### src/rtl/axi4_pgroup_dispatch_pkg.sv
// Shared types and constants for the pixel-group dispatcher: dispatch modes,
// AXI response codes, FSM states and a width helper.
package axi4_pgroup_dispatch_pkg;

  typedef enum logic {
    MODE_BROADCAST = 1'b0,
    MODE_FRAME     = 1'b1
  } mode_e;

  localparam logic [1:0] RESP_OKAY   = 2'b00;
  localparam logic [1:0] RESP_SLVERR = 2'b10;

  typedef enum logic [1:0] {
    ST_IDLE = 2'd0,
    ST_DATA = 2'd1,
    ST_RESP = 2'd2
  } state_e;

  localparam int FRAME_PGNUM_DEF = 2400;

  // Index width for a range of n items, never narrower than one bit.
  function automatic int idx_width(input int n);
    return (n > 1) ? $clog2(n) : 1;
  endfunction

endpackage

### src/rtl/axi4_pgroup_dispatch_if.sv
// AXI4 write-channel bundle (AW, W, B) between the frame master and the dispatcher.
// Every channel transfers on a clock edge where valid and ready are both high;
// valid never waits for ready, and payload stays stable while valid is high and ready is low.
interface axi4_pgroup_dispatch_if #(
  parameter int MST_ID_W         = 3,
  parameter int ADDR_WIDTH       = 32,
  parameter int TRANS_DATA_LEN_W = 8,
  parameter int DATA_WIDTH       = 256,
  parameter int TRANS_WR_RESP_W  = 2
);
  logic [MST_ID_W-1:0]         awid;
  logic [ADDR_WIDTH-1:0]       awaddr;
  logic [TRANS_DATA_LEN_W-1:0] awlen;
  logic                        awvalid;
  logic                        awready;
  logic [DATA_WIDTH-1:0]       wdata;
  logic                        wlast;
  logic                        wvalid;
  logic                        wready;
  logic [MST_ID_W-1:0]         bid;
  logic [TRANS_WR_RESP_W-1:0]  bresp;
  logic                        bvalid;
  logic                        bready;

  modport master (
    output awid, awaddr, awlen, awvalid, wdata, wlast, wvalid, bready,
    input  awready, wready, bid, bresp, bvalid
  );

  modport slave (
    input  awid, awaddr, awlen, awvalid, wdata, wlast, wvalid, bready,
    output awready, wready, bid, bresp, bvalid
  );
endinterface

### src/rtl/axi4_pgroup_dispatch_out_stage.sv
// Registered output stage: one pixel group shared by all channels plus a pending
// mask that each channel clears independently, and per-channel frame-done pulses.
module axi4_pgroup_dispatch_out_stage #(
  parameter int IP_AMT     = 2,
  parameter int DATA_WIDTH = 256
) (
  input  logic                  clk,
  input  logic                  rst_n,
  input  logic                  load,
  input  logic [DATA_WIDTH-1:0] load_data,
  input  logic [IP_AMT-1:0]     load_mask,
  input  logic                  load_done,
  input  logic [IP_AMT-1:0]     ready,
  output logic                  stage_free,
  output logic [DATA_WIDTH-1:0] data,
  output logic [IP_AMT-1:0]     valid,
  output logic [IP_AMT-1:0]     frame_done
);

  logic [DATA_WIDTH-1:0] data_q;
  logic [IP_AMT-1:0]     mask_q;
  logic [IP_AMT-1:0]     done_q;
  logic [IP_AMT-1:0]     done_pulse_q;
  logic [IP_AMT-1:0]     drain;

  assign drain      = mask_q & ready;
  assign stage_free = (mask_q & ~ready) == '0;

  // A load is only issued when every pending bit drains this cycle, so the new
  // mask and done flags can simply replace the old ones.
  always_ff @(posedge clk or negedge rst_n) begin
    if (!rst_n) begin
      data_q       <= '0;
      mask_q       <= '0;
      done_q       <= '0;
      done_pulse_q <= '0;
    end else begin
      done_pulse_q <= drain & done_q;
      if (load) begin
        data_q <= load_data;
        mask_q <= load_mask;
        done_q <= load_done ? load_mask : '0;
      end else begin
        mask_q <= mask_q & ~ready;
        done_q <= done_q & ~drain;
      end
    end
  end

  assign data       = data_q;
  assign valid      = mask_q;
  assign frame_done = done_pulse_q;

endmodule

### src/rtl/axi4_pgroup_dispatch.sv
// AXI4 write slave that fans pixel-group bursts out to IP_AMT image-processor
// channels, either broadcast or whole frames round-robin.
module axi4_pgroup_dispatch
  import axi4_pgroup_dispatch_pkg::*;
#(
  parameter int IP_AMT           = 2,
  parameter int MST_ID_W         = 3,
  parameter int DATA_WIDTH       = 256,
  parameter int ADDR_WIDTH       = 32,
  parameter int TRANS_DATA_LEN_W = 8,
  parameter int TRANS_WR_RESP_W  = 2,
  parameter int FRAME_PGNUM      = FRAME_PGNUM_DEF
) (
  input  logic                           ACLK_i,
  input  logic                           ARESETn_i,
  axi4_pgroup_dispatch_if.slave          axi,
  input  logic                           mode_i,
  input  logic [IP_AMT-1:0]              pgroup_ready_i,
  output logic [DATA_WIDTH-1:0]          pgroup_o,
  output logic [IP_AMT-1:0]              pgroup_valid_o,
  output logic [IP_AMT-1:0]              frame_done_o,
  output logic [idx_width(IP_AMT)-1:0]   cur_ch_o,
  output logic [ADDR_WIDTH-1:0]          cap_addr,
  output state_e                         dbg_state
);

  localparam int CH_W = idx_width(IP_AMT);
  localparam int FC_W = idx_width(FRAME_PGNUM);

  state_e                      state_q, state_nxt;
  logic [MST_ID_W-1:0]         id_q;
  logic [TRANS_DATA_LEN_W-1:0] len_q;
  logic [TRANS_DATA_LEN_W-1:0] beat_cnt_q;
  logic [ADDR_WIDTH-1:0]       addr_q;
  logic                        err_q;
  logic [FC_W-1:0]             frame_cnt_q;
  mode_e                       frame_mode_q;
  logic [CH_W-1:0]             cur_ch_q;

  logic                        aw_hs;
  logic                        w_hs;
  logic                        stage_free;
  logic                        frame_wrap;
  logic                        at_len;
  logic                        len_err;
  mode_e                       beat_mode;
  logic [IP_AMT-1:0]           ch_onehot;
  logic [IP_AMT-1:0]           load_mask;

  assign axi.awready = (state_q == ST_IDLE);
  assign axi.wready  = (state_q == ST_DATA) && stage_free;
  assign axi.bvalid  = (state_q == ST_RESP);
  assign axi.bid     = (state_q == ST_RESP) ? id_q : '0;
  assign axi.bresp   = (state_q == ST_RESP) ?
                       TRANS_WR_RESP_W'(err_q ? RESP_SLVERR : RESP_OKAY) : '0;

  assign aw_hs = axi.awvalid && axi.awready;
  assign w_hs  = axi.wvalid && axi.wready;

  always_ff @(posedge ACLK_i or negedge ARESETn_i) begin
    if (!ARESETn_i) state_q <= ST_IDLE;
    else            state_q <= state_nxt;
  end

  always_comb begin
    state_nxt = state_q;
    case (state_q)
      ST_IDLE: if (axi.awvalid)          state_nxt = ST_DATA;
      ST_DATA: if (w_hs && axi.wlast)    state_nxt = ST_RESP;
      ST_RESP: if (axi.bready)           state_nxt = ST_IDLE;
      default:                           state_nxt = ST_IDLE;
    endcase
  end

  // Length errors are only flagged: an early WLAST still closes the burst, and
  // a missing WLAST on beat AWLEN keeps the burst open until WLAST arrives.
  assign at_len  = (beat_cnt_q == len_q);
  assign len_err = at_len ? !axi.wlast : axi.wlast;

  // The mode is latched on the first beat of a frame and holds until it wraps.
  assign beat_mode  = (frame_cnt_q == '0) ? mode_e'(mode_i) : frame_mode_q;
  assign frame_wrap = (frame_cnt_q == FC_W'(FRAME_PGNUM - 1));
  assign ch_onehot  = IP_AMT'(1) << cur_ch_q;
  assign load_mask  = (beat_mode == MODE_FRAME) ? ch_onehot : '1;

  always_ff @(posedge ACLK_i or negedge ARESETn_i) begin
    if (!ARESETn_i) begin
      id_q         <= '0;
      len_q        <= '0;
      addr_q       <= '0;
      beat_cnt_q   <= '0;
      err_q        <= 1'b0;
      frame_cnt_q  <= '0;
      frame_mode_q <= MODE_BROADCAST;
      cur_ch_q     <= '0;
    end else begin
      if (aw_hs) begin
        id_q       <= axi.awid;
        len_q      <= axi.awlen;
        addr_q     <= axi.awaddr;
        beat_cnt_q <= '0;
        err_q      <= 1'b0;
      end
      if (w_hs) begin
        beat_cnt_q   <= beat_cnt_q + 1'b1;
        if (len_err) err_q <= 1'b1;
        frame_cnt_q  <= frame_wrap ? '0 : frame_cnt_q + 1'b1;
        frame_mode_q <= beat_mode;
        if (frame_wrap && beat_mode == MODE_FRAME)
          cur_ch_q <= (cur_ch_q == CH_W'(IP_AMT - 1)) ? '0 : cur_ch_q + 1'b1;
      end
    end
  end

  axi4_pgroup_dispatch_out_stage #(
    .IP_AMT     (IP_AMT),
    .DATA_WIDTH (DATA_WIDTH)
  ) u_out_stage (
    .clk        (ACLK_i),
    .rst_n      (ARESETn_i),
    .load       (w_hs),
    .load_data  (axi.wdata),
    .load_mask  (load_mask),
    .load_done  (frame_wrap),
    .ready      (pgroup_ready_i),
    .stage_free (stage_free),
    .data       (pgroup_o),
    .valid      (pgroup_valid_o),
    .frame_done (frame_done_o)
  );

  assign cur_ch_o  = cur_ch_q;
  assign cap_addr  = addr_q;
  assign dbg_state = state_q;

endmodule
### src/flat_wrapper.sv
// flat-port wrapper written by rule: the top's interface ports become plain ports
module axi4_pgroup_dispatch_flat import axi4_pgroup_dispatch_pkg::*;
#(
  parameter int IP_AMT           = 2,
  parameter int MST_ID_W         = 3,
  parameter int DATA_WIDTH       = 256,
  parameter int ADDR_WIDTH       = 32,
  parameter int TRANS_DATA_LEN_W = 8,
  parameter int TRANS_WR_RESP_W  = 2,
  parameter int FRAME_PGNUM      = FRAME_PGNUM_DEF
)
  (ACLK_i, ARESETn_i, mode_i, pgroup_ready_i, pgroup_o, pgroup_valid_o, frame_done_o, cur_ch_o, cap_addr, dbg_state, axi_awid, axi_awaddr, axi_awlen, axi_awvalid, axi_wdata, axi_wlast, axi_wvalid, axi_bready, axi_awready, axi_wready, axi_bid, axi_bresp, axi_bvalid);
  axi4_pgroup_dispatch_if #(.MST_ID_W(MST_ID_W), .ADDR_WIDTH(ADDR_WIDTH), .TRANS_DATA_LEN_W(TRANS_DATA_LEN_W), .DATA_WIDTH(DATA_WIDTH), .TRANS_WR_RESP_W(TRANS_WR_RESP_W)) axi_i ();
  input  logic ACLK_i;
  input  logic ARESETn_i;
  input  logic mode_i;
  input  logic [IP_AMT-1:0] pgroup_ready_i;
  output logic [DATA_WIDTH-1:0] pgroup_o;
  output logic [IP_AMT-1:0] pgroup_valid_o;
  output logic [IP_AMT-1:0] frame_done_o;
  output logic [idx_width(IP_AMT)-1:0] cur_ch_o;
  output logic [ADDR_WIDTH-1:0] cap_addr;
  output state_e dbg_state;
  input wire logic [$bits(axi_i.awid)-1:0] axi_awid;
  input wire logic [$bits(axi_i.awaddr)-1:0] axi_awaddr;
  input wire logic [$bits(axi_i.awlen)-1:0] axi_awlen;
  input wire logic [$bits(axi_i.awvalid)-1:0] axi_awvalid;
  input wire logic [$bits(axi_i.wdata)-1:0] axi_wdata;
  input wire logic [$bits(axi_i.wlast)-1:0] axi_wlast;
  input wire logic [$bits(axi_i.wvalid)-1:0] axi_wvalid;
  input wire logic [$bits(axi_i.bready)-1:0] axi_bready;
  output wire logic [$bits(axi_i.awready)-1:0] axi_awready;
  output wire logic [$bits(axi_i.wready)-1:0] axi_wready;
  output wire logic [$bits(axi_i.bid)-1:0] axi_bid;
  output wire logic [$bits(axi_i.bresp)-1:0] axi_bresp;
  output wire logic [$bits(axi_i.bvalid)-1:0] axi_bvalid;
  assign axi_i.awid = axi_awid;
  assign axi_i.awaddr = axi_awaddr;
  assign axi_i.awlen = axi_awlen;
  assign axi_i.awvalid = axi_awvalid;
  assign axi_i.wdata = axi_wdata;
  assign axi_i.wlast = axi_wlast;
  assign axi_i.wvalid = axi_wvalid;
  assign axi_i.bready = axi_bready;
  assign axi_awready = axi_i.awready;
  assign axi_wready = axi_i.wready;
  assign axi_bid = axi_i.bid;
  assign axi_bresp = axi_i.bresp;
  assign axi_bvalid = axi_i.bvalid;
  axi4_pgroup_dispatch #(.IP_AMT(IP_AMT), .MST_ID_W(MST_ID_W), .DATA_WIDTH(DATA_WIDTH), .ADDR_WIDTH(ADDR_WIDTH), .TRANS_DATA_LEN_W(TRANS_DATA_LEN_W), .TRANS_WR_RESP_W(TRANS_WR_RESP_W), .FRAME_PGNUM(FRAME_PGNUM)) u_core (.ACLK_i(ACLK_i), .ARESETn_i(ARESETn_i), .axi(axi_i), .mode_i(mode_i), .pgroup_ready_i(pgroup_ready_i), .pgroup_o(pgroup_o), .pgroup_valid_o(pgroup_valid_o), .frame_done_o(frame_done_o), .cur_ch_o(cur_ch_o), .cap_addr(cap_addr), .dbg_state(dbg_state));
endmodule
### config.mk
export PLATFORM = ihp-sg13g2
export DESIGN_NAME = axi4_pgroup_dispatch_flat
export DESIGN_NICKNAME = d
export VERILOG_FILES = /design/src/rtl/axi4_pgroup_dispatch_pkg.sv /design/src/rtl/axi4_pgroup_dispatch_if.sv /design/src/rtl/axi4_pgroup_dispatch_out_stage.sv /design/src/rtl/axi4_pgroup_dispatch.sv /design/src/flat_wrapper.sv
export SDC_FILE = /design/constraint.sdc
export NUM_CORES = 1
export LEC_CHECK = 0
export BUFFER_PORTS_ARGS = -buffer_cell sg13g2_buf_2
export CORE_MARGIN = 20
export CORE_UTILIZATION = 25
export CTS_BUF_LIST = sg13g2_buf_16
export DETAILED_ROUTE_END_ITERATION = 8
export MAX_ROUTING_LAYER = Metal4
export PLACE_DENSITY = 0.49
export SLEW_MARGIN = 20
export SYNTH_ARGS = -nofsm -noshare
export SYNTH_HDL_FRONTEND = slang
export SYNTH_SLANG_ARGS = --single-unit
export TNS_END_PERCENT = 5
### constraint.sdc
create_clock -name ACLK_i -period 2.35 [get_ports ACLK_i]
set_input_delay 0.235 -clock ACLK_i [delete_from_list [all_inputs] [get_ports ACLK_i]]
set_output_delay 0.235 -clock ACLK_i [all_outputs]
set_load 0.02 [all_outputs]
# == Word-level counts from Yosys, hierarchy flattened ==
# Index checks and enable logic that the tools add are counted.
# Widths: inputs -> output; s select.
# op_classes
addsub,3
mul,0
div_mod_pow,0
order_cmp,0
eq_ne,7
n_shift,1
n_mux,20
bitwise_logic,6
reduce_logical,12
# ops
cell,n
$mux 2,9
$mux 8,2
$add 12x1->12 const B,1
$eq 12x12->1 const B,1
$logic_not 12->1,1
$mux 12,1
$add 8x1->8 const B,1
$and 2x2->2,4
$eq 8x8->1,1
$mux 1,6
$ne 2x2->1 const B,3
$pmux 2 s3,1
$logic_and 1x1->1,5
$logic_not 2->1,2
$not 2->2,2
$mux 3,1
$reduce_and 3->1,1
$eq 2x1->1 const B,1
$eq 2x2->1 const B,1
$reduce_and 2->1,1
$reduce_bool 2->1,1
$shl 1x1->2 const A,1
$add 1x1->1 const B,1
$logic_not 1->1,1
# totals
register_bits,330
latchBits,0
ramBits,0
mem_bits_ro,0
in_bits,308
output_inout_bits,303
wordCells,62
n_memories,0

# == Logic depth before layout (Yosys ltp) ==
# logic_depth
word_depth,8
mapped_depth,7
mapped_depth_nobuf,5

# == By module ==
# Synthesis repeated with hierarchy kept, for this count alone.
# hier_totals
hier_cells,799
hier_area_um2,24398.2
# modules_own_cells
module,instances,cells_each,area_per_inst_um2,seq_area_each_um2
axi4_pgroup_dispatch_out_stage,1,565,18991.3,12835.1
axi4_pgroup_dispatch,1,234,5406.9,3331.2

# == Worst setup path after synthesis ==
# No wires, ideal clock.
# synth_path
path_kind,flip-flop to flip-flop
startpoint,reg u_core.state_q[0] (netlist: u_core.dbg_state[0])
endpoint,reg u_core.u_out_stage.data_q[0] (netlist: u_core.u_out_stage.data[0])
setup_time_ns,0.122
t_arrival_ns,1.030
required_time_ns,2.228
path_slack_ns,1.198
stages_incl_launch_ff,7
path_buffers,3
synth_period_minus_slack_ns,1.152
cell_sequence,dfrbpq_1 > nor2b_2 > and4_1 > buf_2 > buf_8 > buf_8 > mux2_1
# synth_between
elab_chain_len,3
# synth_rtl
element,line_no,source
from (decl),axi4_pgroup_dispatch.sv:30,"state_e state_q, state_nxt;"
from (signal assigned),axi4_pgroup_dispatch.sv:62,else state_q <= state_nxt;
$eq 2x1->1,axi4_pgroup_dispatch.sv:51,assign axi.wready = (state_q == ST_DATA) && stage_free;
$logic_and 1x1->1,axi4_pgroup_dispatch.sv:51,
$logic_and 1x1->1,axi4_pgroup_dispatch.sv:58,assign w_hs = axi.wvalid && axi.wready;
to (signal assigned),axi4_pgroup_dispatch_out_stage.sv:40,data_q <= load_data;
to (decl),axi4_pgroup_dispatch_out_stage.sv:20,logic [DATA_WIDTH-1:0] data_q;
# Every way passes these cells.
# A chain may end at the register's enable or synchronous reset.

# == Final worst setup path ==
# layout_path
startpoint,reg u_core.state_q[0] (netlist: u_core.dbg_state[0])
endpoint,reg u_core.u_out_stage.data_q[125] (netlist: u_core.u_out_stage.data[125])
# Same word-level chain as after synthesis.

==> run summary <==
status -> finished, final reports clean
share of cells above drive strength 1 -> 44.8%
GPL Wtd Cong -> 0.795
H-tree lvl count -> 3
R2R cell count -> 6
clock net sink count -> 330
cell depth of the worst min-delay path -> 2
site row count -> 80
Power Density -> 766 nW/µm²
worst hold path type -> in2reg
Switching Fraction -> 25.3%
Tot Pwr -> 24500 µW
pins over their slew limit -> 0
most frequent cell on the critical path -> buf_2
r2r endpoint -> u_core.u_out_stage.data[125]$_DFFE_PN0P_
Worst-Skew Late Latency -> 280 ps
root buf cell -> buf_16
Comb pwr share -> 28.1%
GRT overflow -> 0
Max-slew headroom -> 88.4%
Nets -> 1834
post-synthesis sequential area ratio -> 68.2%
Hold Crit Start -> pgroup_ready_i[1]
first-pass GRT wire length -> 87100 µm
vias in the first global route -> 10100
# IOs -> 611
sequential share of power -> 50.0%
filler cell count in the final layout -> 5794
CP endpoint kind -> register
worst-path fanout max -> 8
total number of vias -> 8741
critical path's top delay family -> buffers and inverters
DPL Wire Length -> 52500 µm
CTS max path bufs -> 3
Mean Syn Cell Area -> 29.7 µm²
pins over their fanout limit -> 0
Setup-failing EPs final -> 0
crit path buf inv count -> 3
pin count of the biggest net entering global routing -> 9
Int Pwr -> 18300 µW
worst slew pin tran -> 292 ps
width of the die -> 348 µm
synthesis warning total -> 1
Post-CTS Resized -> 0
CP arrival -> 1730 ps
worst hold endpoint -> u_core.u_out_stage.frame_done[1]$_DFF_PN0_
Period Utilization, post-route -> 66.9%
R2R setup slack -> 780 ps
Max-Cap Viols -> 0
r2r startpoint -> u_core.dbg_state[0]$_DFFE_PN0P_
Startpoint Class -> register
number of hold buffers added after cts -> 0
register area -> 16200 µm²
Routed Antenna Nets -> 0
die area -> 121000 µm²
RSZ-0062 raised after global routing -> false
synthesis-to-layout area growth -> 34.6%
Psw -> 6180 µW
vias per cell -> 5.71
setup_tns -> 0 ps
Cells after Synth -> 798
CP max-delay cell -> and4_1
Core Area -> 93000 µm²
area of the mapped netlist -> 23700 µm²
P_leak -> 4.08 µW
DR iter-0 viols -> 343
final instance area -> 31900 µm²
net count after synthesis -> 1106
Seq cells post-synth -> 330
number of antenna violations at the first check in global routing -> 0
worst endpoint required time -> 2510 ps
Initial Util -> 25.5%
crit path time final -> 1570 ps
Max IR drop VDD -> 6.72 mV
Area after DPL -> 29300 µm²
power share of the clock group -> 21.9%
Netlist cell types -> 29
total global-route track usage -> 9.13%
worst hold margin -> 124 ps
CTS clk-pin slew, worst paths -> 20 ps
PortBufs -> 609
Detailed Routing Iterations Pass 1 -> 4
post-DR wirelength/cell -> 41.5 µm
Hold Vio Cnt, Final -> 0
WS Path Type -> reg2reg
Antenna Cells -> 0
Routed WL -> 63500 µm
Final Skew -> 5.70 ps
critical path, cell by cell -> nor2b_2, and4_1, buf_2, buf_2, buf_1, mux2_1
Die Span Y -> 348 µm
CTS Buf Count -> 51
CP peak stage delay -> 280 ps
DRC errors left -> 0
tap cells -> 0
fmax -> 636 MHz
total setup buffers inserted after CTS -> 0
Multi-input gate area -> 6670 µm²
TritonCTS clock tree -> built
Final Core Density -> 34.3%
## routing by layer
layer / wire [µm] / track usage (%) / vias up
Metal1: - / - / 4551
Metal2: 32500 / 15.3 / 4132
Metal3: 30400 / 11.5 / 58
Metal4: 541 / 0.0765 / 0
Metal5: 0 / - / -
## power by group through the flow
stage	Clock, µW	Combinational (µW)	Sequential (µW)
4_1_cts	5420	6970	12300
2_1_floorplan	0	2840	13500
6_report	5350	6870	12200
3_5_place_dp	0	6970	12300
3_3_place_gp	0	6950	12300
5_1_grt	5630	7320	12500
## layout by cell type, fill, tap and decap left out
cell type / n
buf_16: 58
nor4_2: 1
or2_1: 1
buf_4: 3
buf_8: 2
nor2b_1: 3
nand2_2: 1
nor4_1: 2
nand2b_1: 3
nor3_1: 1
mux2_1: 302
dfrbpq_1: 330
nor2_1: 7
nand4_1: 5
nor2b_2: 1
buf_2: 619
and2_1: 8
tielo: 1
nor2_2: 1
a21o_1: 1
xor2_1: 1
and4_1: 4
inv_1: 2
o21ai_1: 22
and3_1: 4
buf_1: 99
nand2_1: 13
nand3_1: 15
a21oi_1: 2
xnor2_1: 19
## registers in the layout, indices dropped and copies added, names as in the netlist, 2 cells and up
register                       count
u_core.id_q                        3
u_core.u_out_stage.valid           2
u_core.u_out_stage.done_q          2
u_core.beat_cnt_q                  8
u_core.dbg_state                   2
u_core.len_q                       8
u_core.u_out_stage.data          256
u_core.cap_addr                   32
u_core.frame_cnt_q                12
u_core.u_out_stage.frame_done      2
## synth_stat cells
cell type	number	area (µm²)
nor2_2	1	10.9
a21o_1	1	12.7
nor2_1	7	50.8
mux2_1	302	5480
nor4_2	1	21.8
buf_8	28	660
nand3_1	15	136
buf_1	5	36.3
buf_4	3	43.5
buf_2	12	109
a21oi_1	2	18.1
o21ai_1	22	200
nor2b_2	1	12.7
xnor2_1	19	276
and4_1	4	58.1
inv_1	2	10.9
nand2b_1	3	27.2
nand2_2	1	10.9
and2_1	8	72.6
nand2_1	13	94.3
nor4_1	2	21.8
and3_1	4	50.8
dfrbpq_1	330	16200
xor2_1	1	14.5
nand4_1	5	54.4
or2_1	1	9.07
nor2b_1	3	27.2
nor3_1	1	9.07
tielo	1	7.26
## cell type report
class | instances | area share (%)
clock buffers | 58 | 8.25
inverters | 2 | 0.0341
multi-input cells | 417 | 20.9
flip-flops and latches | 330 | 50.7
tie cells | 1 | 0.0227
repair buffers | 723 | 20.1
## metrics by stage
step                      instances  setup WS [ps]
after global placement         1473            650
after CTS                      1531            740
after floorplan                 798           1200
final                          1531            777
after detailed placement       1473            630
after global routing           1531            621
## worst max path at each step
stage,start,to,depth (start not counted)
final,u_core.dbg_state[0]$_DFFE_PN0P_,u_core.u_out_stage.data[125]$_DFFE_PN0P_,6
after global routing,u_core.dbg_state[0]$_DFFE_PN0P_,u_core.u_out_stage.data[125]$_DFFE_PN0P_,6
after CTS,u_core.dbg_state[0]$_DFFE_PN0P_,u_core.u_out_stage.data[125]$_DFFE_PN0P_,6
after detailed placement,pgroup_ready_i[1],u_core.u_out_stage.data[120]$_DFFE_PN0P_,7
after global placement,pgroup_ready_i[1],u_core.u_out_stage.data[119]$_DFFE_PN0P_,7
after floorplan,u_core.dbg_state[0]$_DFFE_PN0P_,u_core.u_out_stage.data[0]$_DFFE_PN0P_,6
## cells by family (layout without fill, tap and decap cells)
| logic type | Yosys count | count (layout) | synth area share, % |
|---|---|---|---|
| other | 1 | 1 | 0.0306 |
| xor gates and xnor gates | 20 | 20 | 1.22 |
| and+or+nand+nor | 70 | 70 | 2.82 |
| DFF | 330 | 330 | 68.2 |
| AOI/OAI and AO/OA | 25 | 25 | 0.972 |
| buffers and inverters | 50 | 783 | 3.63 |
| muxes | 302 | 302 | 23.1 |
Note: power is estimated with default switching activity, not from simulation.
